## config.mk

```make
export PLATFORM = asap7
export DESIGN_NAME = instr_issue_unit_flat
export DESIGN_NICKNAME = d
export VERILOG_FILES = /design/src/rtl/issue_pkg.sv /design/src/rtl/instr_issue_unit_if.sv /design/src/rtl/instr_issue_unit_rs_free_picker.sv /design/src/rtl/instr_issue_unit.sv /design/src/flat_wrapper.sv
export SDC_FILE = /design/constraint.sdc
export NUM_CORES = 1
export LEC_CHECK = 0
export ABC_CLOCK_PERIOD_IN_PS = 336
export CORE_ASPECT_RATIO = 0.6
export CORE_MARGIN = 0.5
export CORE_UTILIZATION = 63
export CORNER = BC
export DETAILED_ROUTE_END_ITERATION = 10
export DONT_BUFFER_PORTS = 1
export GPL_ROUTABILITY_DRIVEN = 0
export PLACE_DENSITY = 0.8
export SYNTH_ARGS = -nofsm -noshare
export SYNTH_HDL_FRONTEND = slang
export SYNTH_SLANG_ARGS = --single-unit
```

## constraint.sdc

```tcl
# times in ps, capacitances in fF
create_clock -name clk -period 336 [get_ports clk]
set_input_delay 16.8 -clock clk [delete_from_list [all_inputs] [get_ports clk]]
set_output_delay 16.8 -clock clk [all_outputs]
set_load 5 [all_outputs]
```

## src/rtl/issue_pkg.sv

```systemverilog
// Shared constants, types and decode helper for the instruction issue stage.
package issue_pkg;

    localparam int unsigned ROB_DEPTH = 8;
    localparam int unsigned XLEN      = 32;
    localparam int unsigned ROB_W     = $clog2(ROB_DEPTH);
    localparam int unsigned RS_N      = 12;
    localparam int unsigned RS_W      = 4;

    localparam logic [6:0] OPC_LOAD  = 7'b0000011;
    localparam logic [6:0] OPC_STORE = 7'b0100011;
    localparam logic [6:0] OPC_OP    = 7'b0110011;
    localparam logic [6:0] OPC_OPIMM = 7'b0010011;
    localparam logic [6:0] F7_MULDIV = 7'b0000001;

    localparam int unsigned RS_LS_LO  = 1;
    localparam int unsigned RS_LS_HI  = 6;
    localparam int unsigned RS_ADD_LO = 7;
    localparam int unsigned RS_ADD_HI = 9;
    localparam int unsigned RS_MUL_LO = 10;
    localparam int unsigned RS_MUL_HI = 11;

    localparam logic [1:0] SR_NONE     = 2'd0;
    localparam logic [1:0] SR_ROB_FULL = 2'd1;
    localparam logic [1:0] SR_RS_FULL  = 2'd2;

    typedef enum logic [1:0] {
        CLS_LS,
        CLS_ADD,
        CLS_MUL,
        CLS_ILL
    } instr_class_t;

    typedef enum logic [1:0] {
        ST_RUN,
        ST_STALL_ROB,
        ST_STALL_RS
    } fsm_state_t;

    function automatic instr_class_t decode_class(input logic [XLEN-1:0] instr);
        instr_class_t c;
        case (instr[6:0])
            OPC_LOAD, OPC_STORE: c = CLS_LS;
            OPC_OP:              c = (instr[31:25] == F7_MULDIV) ? CLS_MUL : CLS_ADD;
            OPC_OPIMM:           c = CLS_ADD;
            default:             c = CLS_ILL;
        endcase
        return c;
    endfunction

endpackage

```

## src/rtl/instr_issue_unit_if.sv

```systemverilog
// Fetch-side handshake, ROB/RS status and issue bus of the issue stage.
interface instr_issue_unit_if;
    import issue_pkg::*;

    logic                in_valid;
    logic [XLEN-1:0]     in_instr;
    logic                in_ready;
    logic [ROB_DEPTH-1:0] rob_busy;
    logic [RS_N-1:0]     rs_release;
    logic                flush;
    logic                issue_valid;
    logic [ROB_W-1:0]    index_rb;
    logic [RS_W-1:0]     index_rs;
    logic [XLEN-1:0]     instruction;
    logic [4:0]          rs1;
    logic [4:0]          rs2;
    logic                illegal;
    logic [1:0]          stall_reason;

    // Issue unit side
    modport slave (
        input  in_valid, in_instr, rob_busy, rs_release, flush,
        output in_ready, issue_valid, index_rb, index_rs, instruction,
               rs1, rs2, illegal, stall_reason
    );

    // Environment side (fetch queue / ROB / reservation stations)
    modport master (
        output in_valid, in_instr, rob_busy, rs_release, flush,
        input  in_ready, issue_valid, index_rb, index_rs, instruction,
               rs1, rs2, illegal, stall_reason
    );

endinterface

```

## src/rtl/instr_issue_unit_rs_free_picker.sv

```systemverilog
// Lowest-index free reservation station id within [LO,HI].
module rs_free_picker #(
    parameter int unsigned LO = 1,
    parameter int unsigned HI = 6
) (
    input  logic [HI:LO] alloc,
    output logic [3:0]   id,
    output logic         found
);

    // Ascending scan; the first clear bit wins
    always_comb begin
        id    = '0;
        found = 1'b0;
        for (int unsigned i = LO; i <= HI; i++) begin
            if (!found && !alloc[i]) begin
                id    = 4'(i);
                found = 1'b1;
            end
        end
    end

endmodule

```

## src/rtl/instr_issue_unit.sv

```systemverilog
// In-order issue stage feeding the 8-entry ROB: decodes class, allocates the
// ROB tail and a free RS of that class, stalls on ROB-full / RS-class-full.
// Optional build macro ISSUE_STATS_EN adds saturating stat_issued/stat_stall.
// Note: rst_n is an active-high asynchronous reset (name kept for drop-in use).
module instr_issue_unit
    import issue_pkg::*;
(
    input logic clk,
    input logic rst_n,
    instr_issue_unit_if.slave bus
`ifdef ISSUE_STATS_EN
    ,
    output logic [31:0] stat_issued,
    output logic [31:0] stat_stall
`endif
);

    logic [ROB_W-1:0] tail;
    logic [RS_N-1:0]  rs_alloc;
    logic [RS_N-1:0]  rs_alloc_next;
    logic [RS_N-1:0]  set_mask;
    fsm_state_t       state;
    fsm_state_t       state_next;
    instr_class_t     cls;

    logic [RS_W-1:0]  ls_id, add_id, mul_id, pick_id;
    logic             ls_found, add_found, mul_found;
    logic             rob_ok, rs_ok, ready, xfer, issue_go, ill_go;

    logic             issue_valid_q, illegal_q;
    logic [ROB_W-1:0] index_rb_q;
    logic [RS_W-1:0]  index_rs_q;
    logic [XLEN-1:0]  instruction_q;
    logic [4:0]       rs1_q, rs2_q;
    logic [1:0]       stall_reason_c;

    rs_free_picker #(.LO(RS_LS_LO), .HI(RS_LS_HI)) u_pick_ls (
        .alloc (rs_alloc[RS_LS_HI:RS_LS_LO]),
        .id    (ls_id),
        .found (ls_found)
    );

    rs_free_picker #(.LO(RS_ADD_LO), .HI(RS_ADD_HI)) u_pick_add (
        .alloc (rs_alloc[RS_ADD_HI:RS_ADD_LO]),
        .id    (add_id),
        .found (add_found)
    );

    rs_free_picker #(.LO(RS_MUL_LO), .HI(RS_MUL_HI)) u_pick_mul (
        .alloc (rs_alloc[RS_MUL_HI:RS_MUL_LO]),
        .id    (mul_id),
        .found (mul_found)
    );

    // Decode class and select the picked RS id; illegal needs no RS
    always_comb begin
        cls     = decode_class(bus.in_instr);
        pick_id = '0;
        rs_ok   = 1'b1;
        case (cls)
            CLS_LS:  begin pick_id = ls_id;  rs_ok = ls_found;  end
            CLS_ADD: begin pick_id = add_id; rs_ok = add_found; end
            CLS_MUL: begin pick_id = mul_id; rs_ok = mul_found; end
            CLS_ILL: begin pick_id = '0;     rs_ok = 1'b1;      end
        endcase
    end

    assign rob_ok       = !bus.rob_busy[tail];
    assign ready        = rob_ok & rs_ok & ~bus.flush;
    assign xfer         = bus.in_valid & ready;
    assign issue_go     = xfer & (cls != CLS_ILL);
    assign ill_go       = xfer & (cls == CLS_ILL);
    assign bus.in_ready = ready;

    // Allocation mask update; a picked id is always clear, so set and
    // release of the same id never coincide
    always_comb begin
        set_mask = '0;
        if (issue_go) begin
            set_mask = RS_N'(1) << pick_id;
        end
        rs_alloc_next = (rs_alloc & ~bus.rs_release) | set_mask;
    end

    // Tail pointer, RS allocation mask and registered issue outputs
    always_ff @(posedge clk or posedge rst_n) begin
        if (rst_n) begin
            tail          <= ROB_W'(1);
            rs_alloc      <= '0;
            issue_valid_q <= 1'b0;
            illegal_q     <= 1'b0;
            index_rb_q    <= '0;
            index_rs_q    <= '0;
            instruction_q <= '0;
            rs1_q         <= '0;
            rs2_q         <= '0;
        end else if (bus.flush) begin
            tail          <= ROB_W'(1);
            rs_alloc      <= '0;
            issue_valid_q <= 1'b0;
            illegal_q     <= 1'b0;
        end else begin
            issue_valid_q <= issue_go;
            illegal_q     <= ill_go;
            rs_alloc      <= rs_alloc_next;
            if (issue_go) begin
                tail          <= tail + ROB_W'(1);
                index_rb_q    <= tail;
                index_rs_q    <= pick_id;
                instruction_q <= bus.in_instr;
                rs1_q         <= bus.in_instr[19:15];
                rs2_q         <= bus.in_instr[24:20];
            end
        end
    end

    // Stall FSM state register
    always_ff @(posedge clk or posedge rst_n) begin
        if (rst_n) begin
            state <= ST_RUN;
        end else begin
            state <= state_next;
        end
    end

    // Stall FSM next state; ROB-full dominates RS-full
    always_comb begin
        state_next = state;
        if (bus.flush) begin
            state_next = ST_RUN;
        end else begin
            case (state)
                ST_RUN: begin
                    if (bus.in_valid && !rob_ok) begin
                        state_next = ST_STALL_ROB;
                    end else if (bus.in_valid && !rs_ok) begin
                        state_next = ST_STALL_RS;
                    end
                end
                ST_STALL_ROB: begin
                    if (rob_ok) begin
                        state_next = ST_RUN;
                    end
                end
                ST_STALL_RS: begin
                    if (!rob_ok) begin
                        state_next = ST_STALL_ROB;
                    end else if (rs_ok) begin
                        state_next = ST_RUN;
                    end
                end
                default: state_next = ST_RUN;
            endcase
        end
    end

    // Stall FSM outputs
    always_comb begin
        case (state)
            ST_STALL_ROB: stall_reason_c = SR_ROB_FULL;
            ST_STALL_RS:  stall_reason_c = SR_RS_FULL;
            default:      stall_reason_c = SR_NONE;
        endcase
    end

    assign bus.issue_valid  = issue_valid_q;
    assign bus.illegal      = illegal_q;
    assign bus.index_rb     = index_rb_q;
    assign bus.index_rs     = index_rs_q;
    assign bus.instruction  = instruction_q;
    assign bus.rs1          = rs1_q;
    assign bus.rs2          = rs2_q;
    assign bus.stall_reason = stall_reason_c;

`ifdef ISSUE_STATS_EN
    // Saturating statistics counters, untouched by flush
    always_ff @(posedge clk or posedge rst_n) begin
        if (rst_n) begin
            stat_issued <= '0;
            stat_stall  <= '0;
        end else begin
            if (issue_go && stat_issued != '1) begin
                stat_issued <= stat_issued + 32'd1;
            end
            if (bus.in_valid && !ready && stat_stall != '1) begin
                stat_stall <= stat_stall + 32'd1;
            end
        end
    end
`endif

endmodule

```

## src/flat_wrapper.sv

```systemverilog
// flat-port wrapper written by rule: the top's interface ports become plain ports
module instr_issue_unit_flat import issue_pkg::*;
  (clk, rst_n, bus_in_valid, bus_in_instr, bus_rob_busy, bus_rs_release, bus_flush, bus_in_ready, bus_issue_valid, bus_index_rb, bus_index_rs, bus_instruction, bus_rs1, bus_rs2, bus_illegal, bus_stall_reason);
  instr_issue_unit_if bus_i ();
  input logic clk;
  input logic rst_n;
  input wire logic [$bits(bus_i.in_valid)-1:0] bus_in_valid;
  input wire logic [$bits(bus_i.in_instr)-1:0] bus_in_instr;
  input wire logic [$bits(bus_i.rob_busy)-1:0] bus_rob_busy;
  input wire logic [$bits(bus_i.rs_release)-1:0] bus_rs_release;
  input wire logic [$bits(bus_i.flush)-1:0] bus_flush;
  output wire logic [$bits(bus_i.in_ready)-1:0] bus_in_ready;
  output wire logic [$bits(bus_i.issue_valid)-1:0] bus_issue_valid;
  output wire logic [$bits(bus_i.index_rb)-1:0] bus_index_rb;
  output wire logic [$bits(bus_i.index_rs)-1:0] bus_index_rs;
  output wire logic [$bits(bus_i.instruction)-1:0] bus_instruction;
  output wire logic [$bits(bus_i.rs1)-1:0] bus_rs1;
  output wire logic [$bits(bus_i.rs2)-1:0] bus_rs2;
  output wire logic [$bits(bus_i.illegal)-1:0] bus_illegal;
  output wire logic [$bits(bus_i.stall_reason)-1:0] bus_stall_reason;
  assign bus_i.in_valid = bus_in_valid;
  assign bus_i.in_instr = bus_in_instr;
  assign bus_i.rob_busy = bus_rob_busy;
  assign bus_i.rs_release = bus_rs_release;
  assign bus_i.flush = bus_flush;
  assign bus_in_ready = bus_i.in_ready;
  assign bus_issue_valid = bus_i.issue_valid;
  assign bus_index_rb = bus_i.index_rb;
  assign bus_index_rs = bus_i.index_rs;
  assign bus_instruction = bus_i.instruction;
  assign bus_rs1 = bus_i.rs1;
  assign bus_rs2 = bus_i.rs2;
  assign bus_illegal = bus_i.illegal;
  assign bus_stall_reason = bus_i.stall_reason;
  instr_issue_unit u_core (.clk(clk), .rst_n(rst_n), .bus(bus_i));
endmodule
```

# == Word level (Yosys, flattened, before mapping) ==
# Index checks and enable logic that the tools add are counted.
# word_totals
reg_bits,68
inputBits,56
output_inout_bits,54
elab_cells,109
# op_classes
add_sub_neg,1
magnitude_cmp,1
n_eq_ne,14
n_shift,1
muxes,42
bitwise_logic,9
n_reduce_logical,31
# ops
op,count
4-bit two-way mux,8
12-bit two-way mux,2
2-bit two-way mux,8
4-bit case mux with 4 select lines,1
1-bit logical NOT,15
1-bit two-way mux,15
7-bit by 6-bit == test with 1-bit output (second input constant),2
12-bit AND,1
12-bit NOT,1
12-bit OR,1
2-bit case mux with 3 select lines,2
1-bit by 4-bit left shift with 12-bit output (first input constant),1
1-bit logical AND,10
3-bit two-way mux,3
4-bit by 2-bit inequality test with 1-bit output (second input constant),2
7-bit by 1-bit == test with 1-bit output (second input constant),1
7-bit by 2-bit == test with 1-bit output (second input constant),1
7-bit by 5-bit == test with 1-bit output (second input constant),1
2-bit == test (second input constant),3
1-bit AND,5
2-bit by 1-bit == test with 1-bit output (second input constant),2
2-bit logical NOT,2
3-bit by 4-bit less-than comparator with 1-bit output (second input constant),1
1-bit case mux with 4 select lines,1
other kinds (10),10

# == Longest topological paths before layout ==
# Gate-level depths: netlist (run 1).
# logic_depth
ltp_word,23
mapped_depth,11
depth_no_buf,8

# == By module ==
# From an unflattened synthesis (run 1), not the netlist that was laid out.
# hier_totals
hier_cells,351
area_unflattened_um2,46.321
# modules_own_cells
mod,n_inst,cells_per_inst,area_per_inst_um2,seq_area_each_um2
instr_issue_unit,1,323,44.119,21.608
rs_free_picker at u_core.u_pick_add ...,2,7,0.554,0.000
rs_free_picker at u_core.u_pick_ls,1,14,1.094,0.000

# == Least setup slack after synthesis (run 1) ==
# Ideal clock, no wire load.
# synth_timing
path_kind,register to register
from,register u_core.tail[0]
to,"register u_core.index_rb_q[2], in the netlist u_core.bus.index_rb[2]"
setup_ps,14.7
arrival_time_ps,243.6
required_time_ps,321.3
slack_ps,77.7
path_stages_with_launch,11
n_path_buf,2
synth_period_minus_slack_ps,258.3
path_cell_list,DFFASRHQNx1 -> INVx1 -> OA211x2 -> OR3x1 -> OA211x2 -> NAND3x2 -> INVx3 -> BUFx6f -> BUFx12f -> NAND2x1 -> OA21x2
# synth_between
elab_chain_len,8
# synth_rtl
item,line,rtl
start: declaration,instr_issue_unit.sv:18,logic [ROB_W-1:0] tail;
start signal: assignment,instr_issue_unit.sv:107,tail <= tail + ROB_W'(1);
1-bit binary-select mux with 3-bit select,instr_issue_unit.sv:68,assign rob_ok = !bus.rob_busy[tail];
1-bit two-way mux (implied by the code),instr_issue_unit.sv:68,
1-bit logical NOT,instr_issue_unit.sv:68,
1-bit AND (2 in series),instr_issue_unit.sv:69,assign ready = rob_ok & rs_ok & ~bus.flush;
1-bit AND,instr_issue_unit.sv:70,assign xfer = bus.in_valid & ready;
1-bit AND,instr_issue_unit.sv:71,assign issue_go = xfer & (cls != CLS_ILL);
2-bit AND reduction (no line),--,
end signal: assignment,instr_issue_unit.sv:108,index_rb_q <= tail;
end: declaration,instr_issue_unit.sv:31,logic [ROB_W-1:0] index_rb_q;
# Every way passes these cells. The select of a mux whose other input is x is not followed.
# A chain may end at the register's enable or synchronous reset.

# == Worst setup path after layout (run 1) ==
# layout_timing
from,register u_core.tail[1]
to,"register u_core.instruction_q[7], in the netlist u_core.bus.instruction[7]"
# layout_between
elab_chain_len,8
# layout_rtl
item,line,rtl
1-bit binary-select mux with 3-bit select,instr_issue_unit.sv:68,
1-bit two-way mux (implied by the code),instr_issue_unit.sv:68,
1-bit logical NOT,instr_issue_unit.sv:68,
1-bit AND (2 in series),instr_issue_unit.sv:69,
1-bit AND,instr_issue_unit.sv:70,
1-bit AND,instr_issue_unit.sv:71,
2-bit AND reduction (no line),--,
end signal: assignment,instr_issue_unit.sv:110,instruction_q <= bus.in_instr;
end: declaration,instr_issue_unit.sv:33,logic [XLEN-1:0] instruction_q;
# Every way passes these cells. The select of a mux whose other input is x is not followed.

==> results of run 1 <==
==> flip-flops by register name, summed over array words and instances (netlist names) <==
name,flops
u_core.state,2
u_core.bus.issue_valid,1
u_core.bus.index_rb,3
u_core.bus.index_rs,4
u_core.bus.rs2,4
u_core.bus.rs1,4
u_core.bus.instruction,24
u_core.tail,3
u_core.bus.illegal,1
u_core.rs_alloc,11
==> worst max-delay path, cell delays in order (launching register included) <==
cell and delay, ps:
DFFASRHQNx1 72, NAND2x1 9, OA211x2 27, OR3x1 25, OA211x2 35, NAND3x2 19, BUFx6f 22, OR2x2 26
BUFx2 13, OA21x2 15
==> report_power, final <==
group	internal, mW	switching (mW)	total [mW]
clock	0.129	0.0906	0.220
sequential	0.195	0.00716	0.202
combinational	0.0397	0.0816	0.121
total	0.363	0.179	0.543
==> routing by layer <==
layer | up-vias | global-route usage | wire, um
M1 | 1218 | - | -
M2 | 1723 | 0.308 | 293
M3 | 340 | 0.253 | 430
M4 | 74 | 0.0461 | 142
M5 | 0 | 0.0298 | 30
M6 | 0 | 0 | 0
M7 | - | 0 | 0
==> worst paths after layout <==
kind	startpoint	end	slack (ps)
setup / recovery	u_core.tail[1]$_DFFE_PP0P_	u_core.bus.instruction[7]$_DFFE_PP0P_	34
hold / removal	rst_n	u_core.bus.rs1[2]$_DFFE_PP0P_	-1
setup reg to reg	u_core.tail[1]$_DFFE_PP0P_	u_core.bus.instruction[7]$_DFFE_PP0P_	34
hold reg to reg	u_core.bus.instruction[0]$_DFFE_PP0P_	u_core.bus.instruction[0]$_DFFE_PP0P_	39
max in group asynchronous	rst_n	u_core.tail[0]$_DFFE_PP1P_	251
min in group clk	bus_rs_release[8]	u_core.rs_alloc[8]$_DFF_PP0_	4
==> area by class of cell <==
type / instances / area (um^2) / share of cell area
Clock buffer: 13 / 1.69 / 0.0313
Clock inverter: 1 / 0.0875 / 0.00162
Tap cell: 46 / 1.34 / 0.0248
Sequential cell: 57 / 21.6 / 0.400
Multi-Input combinational cell: 166 / 16.5 / 0.306
Timing Repair Buffer: 95 / 7.07 / 0.131
Tie cell: 57 / 2.49 / 0.0461
Inverter: 73 / 3.22 / 0.0596
==> stage by stage <==
step	power (mW)	setup WS [ps]
after global placement	0.306	60.4
after global routing	0.555	28.9
after CTS	0.542	47.9
final	0.543	34.0
after floorplan	0.308	77.7
after detailed placement	0.307	59.4
==> cells in the mapped netlist (2+ instances only) <==
| cell type | n |
|---|---|
| OA21x2 | 37 |
| NOR2x1 | 13 |
| INVx1 | 72 |
| BUFx2 | 16 |
| AND3x1 | 5 |
| OR3x1 | 10 |
| OAI21x1 | 3 |
| NAND2x1 | 21 |
| AO21x1 | 15 |
| OR5x1 | 2 |
| BUFx3 | 3 |
| OR4x1 | 3 |
| NOR3x1 | 2 |
| OA211x2 | 7 |
| AO32x1 | 6 |
| AOI21x1 | 2 |
| OR2x2 | 18 |
| DFFASRHQNx1 | 57 |
| AND2x2 | 12 |
==> logic make-up (layout without fill, tap and decap cells) <==
family,after synthesis,count (layout),share of synthesized area
other,1,57,0.00101
and+or+nand+nor,92,92,0.199
buffers and inverters,95,182,0.119
DFF,57,57,0.498
AOI/OAI and AO/OA,73,73,0.178
xor gates and xnor gates,1,1,0.00370
==> cells in the final DEF (no fill, tap or decap), drive strengths merged, types with 2 or more instances in the layout <==
| cell type | n |
|---|---|
| OA21 | 37 |
| OA211 | 7 |
| OR3 | 11 |
| AO21 | 15 |
| AND2 | 13 |
| BUF | 108 |
| NOR2 | 13 |
| AOI21 | 2 |
| AND4 | 2 |
| DFFASRHQN | 57 |
| OR5 | 2 |
| OR2 | 18 |
| NOR3 | 2 |
| OAI21 | 3 |
| OR4 | 3 |
| AO32 | 6 |
| TIEHI | 57 |
| AND3 | 5 |
| INV | 74 |
| NAND2 | 21 |
==> results.toml, run 1 <==
[outcome]
status = "complete, but fails checks"
failed_checks = "negative hold slack"

[timing]
setup_tns_ps = 0
fin_crit_sh = 0.899
hold_ws_ps = -1.21
timing.fmax_ghz = 3.31
hold_viol_final = 6
clock_skew_ps = 2.81
post-route-min-period_ps = 302
setup_viol = 0
drv_slew = 0
relSlewSlack = 0.615
rsz0062_at_grt = "no"
worstMarginPinSlew_ps = 123

[clock_network]
cts_buffer_depth = 2
cts_hold_buf = 93
htree_levels = 3
clk_pin_slew_ps = 16
cts_tree = "built"
root_buffer = "BUFx4"
cts_resized = 0
cts_sinks = 57
clock_latency_ps = 45
postCtsSetupRepairBufs = 0
cts_inserted_buffers = 9

[yosys]
ys_seq_area_frac = 0.498
synth_cell_types = 34
syn_inst = 319
ys_ff_latch = 57
yosys-top-cells-area = "DFFASRHQNx1, OA21x2, INVx1"
ys_warn_count = 1
netlist.area_leader.share = 0.498
syn_area_um2 = 43.3
ys.flop_type = "DFFASRHQNx1"
synth_top_area_cell = "DFFASRHQNx1"
synthArstFlopShare = 1.00
syn-mean-instance-area_um2 = 0.136

[floorplanning]
die_y_um = 7.43
start_util = 0.656
dieArea_um2 = 86.9
io-pin-count = 110
placementRows = 23
core-area_um2 = 66.1
die_w_um = 11.7

[placement]
placed_cell_area_um2 = 45.5
post-place-cells = 401
dp_hpwl_um = 553
io_buffers = 0

[route]
vias = 3355
vias_per_cell = 6.60
dr.first_iter.drc_count = 31
drtAntennaViolNets = 0
wl_um = 898
route.detailed.drc = 0
routedWlPerCell_um = 1.77
drt_pass1_iterations = 4

[cells_and_area]
nNetsFinal = 515
final_area_um2 = 54.0
num_antenna_cells = 0
drive_above_1_share = 0.409
nFillCells = 310
post-route-util = 0.818
final_cells = 508
area_growth_pct = 24.7

[power_and_ir_drop]
ir_drop_v = 0.00888
p_leak_nw = 28.9
powerDensity_nw_per_um2 = 10000

[worst_setup_path]
end_kind = "flop"
path_max_fanout = 45
path_class = "reg -> reg"
crit_path_start_kind = "flop"
cp.required_ps = 366
reg2reg_depth = 9
crit_arrival_ps = 332

[min_path]
min_path_type = "in -> async"

[global_route]
grt-ovfl-total = 0
groute.usage.overall = 0.129
grt_max_degree = 46
grt_pass1_wl_um = 1420
grt_pass1_vias = 3148

[job]
cap_violations = 0
Note: power is estimated with default switching activity, not from simulation.
==> run 2, diff against run 1 <==
--- a/config.mk
+++ b/config.mk
@@ -13,6 +13,7 @@
 export DETAILED_ROUTE_END_ITERATION = 10
 export DONT_BUFFER_PORTS = 1
 export GPL_ROUTABILITY_DRIVEN = 0
+export MAX_ROUTING_LAYER = M5
 export PLACE_DENSITY = 0.8
 export SYNTH_ARGS = -nofsm -noshare
 export SYNTH_HDL_FRONTEND = slang
==> results.toml, run 2 (synthesis gave the netlist of run 1 again) <==
[clock_network]
clock_latency_ps = 45
clk_pin_slew_ps = 16
cts_inserted_buffers = 9
root_buffer = "BUFx4"
cts_sinks = 57
htree_levels = 3
cts_buffer_depth = 2
cts_tree = "built"

[worst_setup_path]
end_kind = "flop"
crit_arrival_ps = 334
crit_path_start_kind = "flop"
r2r_slack_ps = 35
crit_top_cell = "OA211x2"
cpPeakStageDelay_ps = 73
r2r_end = "u_core.bus.instruction[24]$_DFFE_PP0P_"
cp.required_ps = 368
regToRegStartpoint = "u_core.tail[1]$_DFFE_PP0P_"
path_class = "reg -> reg"
reg2reg_depth = 9
worst_path_max_delay_cell = "DFFASRHQNx1"
path_cells = "NAND2x1, OA211x2, OR3x1, OA211x2, NAND3x2, BUFx6f, OR2x2, BUFx2, OA21x2"
path_max_fanout = 45

[power_and_ir_drop]
p_int_mw = 0.334
p_leak_nw = 28.8
p_sw_mw = 0.194
seqPwrFrac = 0.381
clkPwrFrac = 0.388
ir_drop_v = 0.00830
p_sw_frac = 0.367
powerDensity_nw_per_um2 = 9760
pwr-share-comb = 0.230

[cells_and_area]
final_area_um2 = 54.1
num_antenna_cells = 0
drive_above_1_share = 0.414
nNetsFinal = 517
largest_register_ffs = 24
mostFrequentLayoutCells = "BUFx2, INVx1, DFFASRHQNx1, TIEHIx1, OA21x2"
final_common_cell = "BUFx2"
area_growth_pct = 24.9

[timing]
post-route-min-period_ps = 301
hold_viol_final = 0
worstMarginPinSlew_ps = 97.0
clock_skew_ps = 2.80
timing.fmax_ghz = 3.32
setup_tns_ps = 0
setup_viol = 0
relSlewSlack = 0.697
drv_slew = 0
rsz0062_at_grt = "no"
fin_crit_sh = 0.897

[route]
routedWlPerCell_um = 1.75
wl_um = 894
dr.first_iter.drc_count = 69
drt_pass1_iterations = 3
route.detailed.drc = 0
drtAntennaViolNets = 0
vias = 3361
vias_per_cell = 6.56

[job]
cap_violations = 0

[floorplanning]
die_w_um = 11.7
die_y_um = 7.43
placementRows = 23
core-area_um2 = 66.1
dieArea_um2 = 86.9
io-pin-count = 110
start_util = 0.656

[min_path]
min_path_type = "in -> reg"
hold_start = "bus_rs_release[10]"
whs_path_depth = 4
hold_end = "u_core.rs_alloc[10]$_DFF_PP0_"

[placement]
io_buffers = 0
dp_hpwl_um = 541
placed_cell_area_um2 = 45.5

[global_route]
grt-ovfl-total = 0
grt_max_degree = 46
grt_pass1_vias = 3129
grt_pass1_wl_um = 1440
groute.usage.overall = 0.168

[outcome]
status = "finished, final reports clean"
run 2: cell types whose count changed in the layout (fill, tap and decap cells not counted), sizes merged:
cell	previous run	this run
INV	74	78
run 2: cell type report:
class	count	area, um^2
inverters	73	3.22
fillers	315	11.9
flip-flops and latches	57	21.6
well taps	46	1.34
clock inverters	5	0.452
clock buffers	11	1.27
repair buffers	97	7.22
tie cells	57	2.49
multi-input cells	166	16.5
run 2: how the worst max path moves through the flow:
stage | slack [ps] | endpoint | from | depth (start not counted)
after floorplan | 78 | u_core.bus.index_rb[2]$_DFFE_PP0P_ | u_core.tail[0]$_DFFE_PP1P_ | 10
after global placement | 60 | u_core.rs_alloc[10]$_DFF_PP0_ | u_core.tail[1]$_DFFE_PP0P_ | 8
after detailed placement | 58 | u_core.rs_alloc[10]$_DFF_PP0_ | u_core.tail[1]$_DFFE_PP0P_ | 8
after CTS | 47 | u_core.bus.rs1[3]$_DFFE_PP0P_ | u_core.tail[1]$_DFFE_PP0P_ | 9
after global routing | 28 | u_core.bus.rs1[3]$_DFFE_PP0P_ | u_core.tail[1]$_DFFE_PP0P_ | 9
final | 35 | u_core.bus.instruction[24]$_DFFE_PP0P_ | u_core.tail[1]$_DFFE_PP0P_ | 9
run 2: metrics by stage:
step           utilization  total power, mW  cells  hold slack [ps]  setup slack, ps
6_report             0.819            0.528    512             2.38             34.6
5_1_grt              0.819            0.542    512             1.40             27.9
4_1_cts              0.819            0.527    512             1.46             47.1
3_5_place_dp         0.688            0.307    401             12.7             57.7
3_3_place_gp         0.688            0.306    401             12.5             60.0
2_1_floorplan            -            0.308    375             15.6             77.7
run 2: what timing repair did:
item | 4_1_cts | 5_1_grt
hold buffers | 95 | 0
endpoints found under the hold margin | 63 | 0
setup buffers | 0 | 0
gates resized for setup | 0 | 0
run 2: metal layers:
metal | wire length, um | global-route usage | vias up | share of wire
M2 | 299 | 0.300 | 1730 | 0.33
M6 | 0 | - | 0 | 0
M5 | 47 | 0.0447 | 0 | 0.053
M1 | - | - | 1224 | -
M7 | 0 | - | - | 0
M3 | 419 | 0.245 | 334 | 0.47
M4 | 128 | 0.0521 | 73 | 0.14
run 2: power groups by stage:
stage,clock network (mW),logic (mW),registers (mW)
after detailed placement,0,0.101,0.206
after CTS,0.206,0.120,0.201
after global placement,0,0.100,0.206
final,0.205,0.122,0.201
after floorplan,0,0.102,0.205
after global routing,0.214,0.126,0.202
run 2: worst max-delay path: cells and delay by family (launching register included):
| family | cells | cell delay [ps] |
|---|---|---|
| compound gates | 3 | 76 |
| buf+inv | 2 | 35 |
| flops | 1 | 73 |
| simple gates | 4 | 79 |
==> run 3, diff against run 2 <==
--- a/config.mk
+++ b/config.mk
@@ -15,6 +15,7 @@
 export GPL_ROUTABILITY_DRIVEN = 0
 export MAX_ROUTING_LAYER = M5
 export PLACE_DENSITY = 0.8
+export RECOVER_POWER = 100
 export SYNTH_ARGS = -nofsm -noshare
 export SYNTH_HDL_FRONTEND = slang
 export SYNTH_SLANG_ARGS = --single-unit
==> results.toml, run 3 (synthesis gave the netlist of run 1 again) <==
[worst_setup_path]
reg2reg_depth = 8
r2r_end = "u_core.rs_alloc[8]$_DFF_PP0_"
r2r_slack_ps = 25
path_max_fanout = 38
crit_path_end = "u_core.rs_alloc[8]$_DFF_PP0_"
regToRegStartpoint = "u_core.tail[1]$_DFFE_PP0P_"
crit_path_start_kind = "flop"
end_kind = "flop"
path_class = "reg -> reg"
cp.required_ps = 377
crit_start = "u_core.tail[1]$_DFFE_PP0P_"
crit_arrival_ps = 351

[route]
dr_wl_m4_um = 126
routedWlPerCell_um = 1.75
wl_m2_um = 300
wl_um = 896
vias = 3352
drtAntennaViolNets = 0
drt_pass1_iterations = 4
dr_wl_m3_um = 421
route.detailed.drc = 0
dr.first_iter.drc_count = 71
vias_per_cell = 6.55

[floorplanning]
core-area_um2 = 66.1
placementRows = 23
io-pin-count = 110
dieArea_um2 = 86.9
die_w_um = 11.7
die_y_um = 7.43
start_util = 0.656

[clock_network]
cts_buffer_depth = 2
cts_inserted_buffers = 9
cts_hold_buf = 95
cts_resized = 0
cts_sinks = 57
clk_pin_slew_ps = 16
cts_tree = "built"
htree_levels = 3
root_buffer = "BUFx4"
clock_latency_ps = 45
postCtsSetupRepairBufs = 0

[cells_and_area]
nNetsFinal = 517
post-route-util = 0.815
drive_above_1_share = 0.412
mostFrequentLayoutCells = "BUFx2, INVx1, DFFASRHQNx1, TIEHIx1, OA21x2"
num_antenna_cells = 0
largest_register_ffs = 24
area_growth_pct = 24.2
final_common_cell = "BUFx2"

[power_and_ir_drop]
powerDensity_nw_per_um2 = 9800
p_leak_nw = 28.5
ir_drop_v = 0.00828

[placement]
io_buffers = 0
dp_hpwl_um = 541

[timing]
drv_slew = 0
rsz0062_at_grt = "no"
post-route-min-period_ps = 311
relSlewSlack = 0.582
setup_tns_ps = 0
fin_crit_sh = 0.925
setup_viol = 0
worstMarginPinSlew_ps = 134
clock_skew_ps = 2.73
hold_viol_final = 0
timing.fmax_ghz = 3.22

[global_route]
grt_max_degree = 46
grt-ovfl-total = 0
grt_pass1_vias = 3129
grt_pass1_wl_um = 1440
groute.usage.overall = 0.168

[job]
cap_violations = 0

[outcome]
status = "finished, final reports clean"

[min_path]
min_path_type = "in -> async"
-- run 3: changes by cell type in the layout (fill, tap and decap cells not counted) --
cell     before  now
AND2x2       12   13
AND2x4        1    0
BUFx2        95   96
BUFx6f        2    1
INVx2         0    1
INVx3         1    0
NAND3x1       0    1
NAND3x2       1    0
-- run 3: report_power, final --
part	total, mW	internal [mW]	switching, mW
Combinational	0.121	0.0398	0.0813
Sequential	0.202	0.194	0.00716
Clock	0.205	0.0999	0.105
-- run 3: metrics by stage --
step	hold slack, ps	area (um^2)	instances	total power, mW	setup WS (ps)
5_1_grt	1.40	53.8	512	0.541	15.2
3_3_place_gp	12.5	45.5	401	0.306	60.0
4_1_cts	1.46	54.1	512	0.527	47.1
6_report	1.12	53.8	512	0.528	25.3
3_5_place_dp	12.7	45.5	401	0.307	57.7
2_1_floorplan	15.6	45.8	375	0.308	77.7
-- run 3: how the worst min path moves through the flow --
stage,from,end,cells past startpoint
finish,rst_n,u_core.bus.instruction[25]$_DFFE_PP0P_,3
global route,bus_in_instr[4],u_core.state[1]$_DFFE_PP0P_,3
CTS,bus_rs_release[8],u_core.rs_alloc[8]$_DFF_PP0_,4
detailed placement,bus_flush,u_core.tail[2]$_DFFE_PP0P_,1
global placement,bus_flush,u_core.tail[2]$_DFFE_PP0P_,1
floorplan,bus_in_valid,u_core.bus.illegal$_DFF_PP0_,1
-- run 3: layout make-up --
cell class	instances	area, um^2
multi-input combinational	166	16.3
inverter	73	3.21
fill	321	12.2
tie	57	2.49
clock buffer	11	1.27
sequential	57	21.6
clock inverter	5	0.452
timing repair buffer	97	7.14
tap	46	1.34
-- run 3: per-layer routing --
layer / part of all wire / global-route usage
M2: 0.33 / 0.300
M3: 0.47 / 0.245
M4: 0.14 / 0.0521
M5: 0.052 / 0.0447
M6: 0 / -
M7: 0 / -
-- run 3: worst max-delay path: stages (launching register included) --
cell	delay [ps]
DFFASRHQNx1	73
NAND2x1	9
OA211x2	27
OR3x1	24
OA211x2	33
NAND3x1	21
INVx2	42
AND2x2	39
AO32x1	23
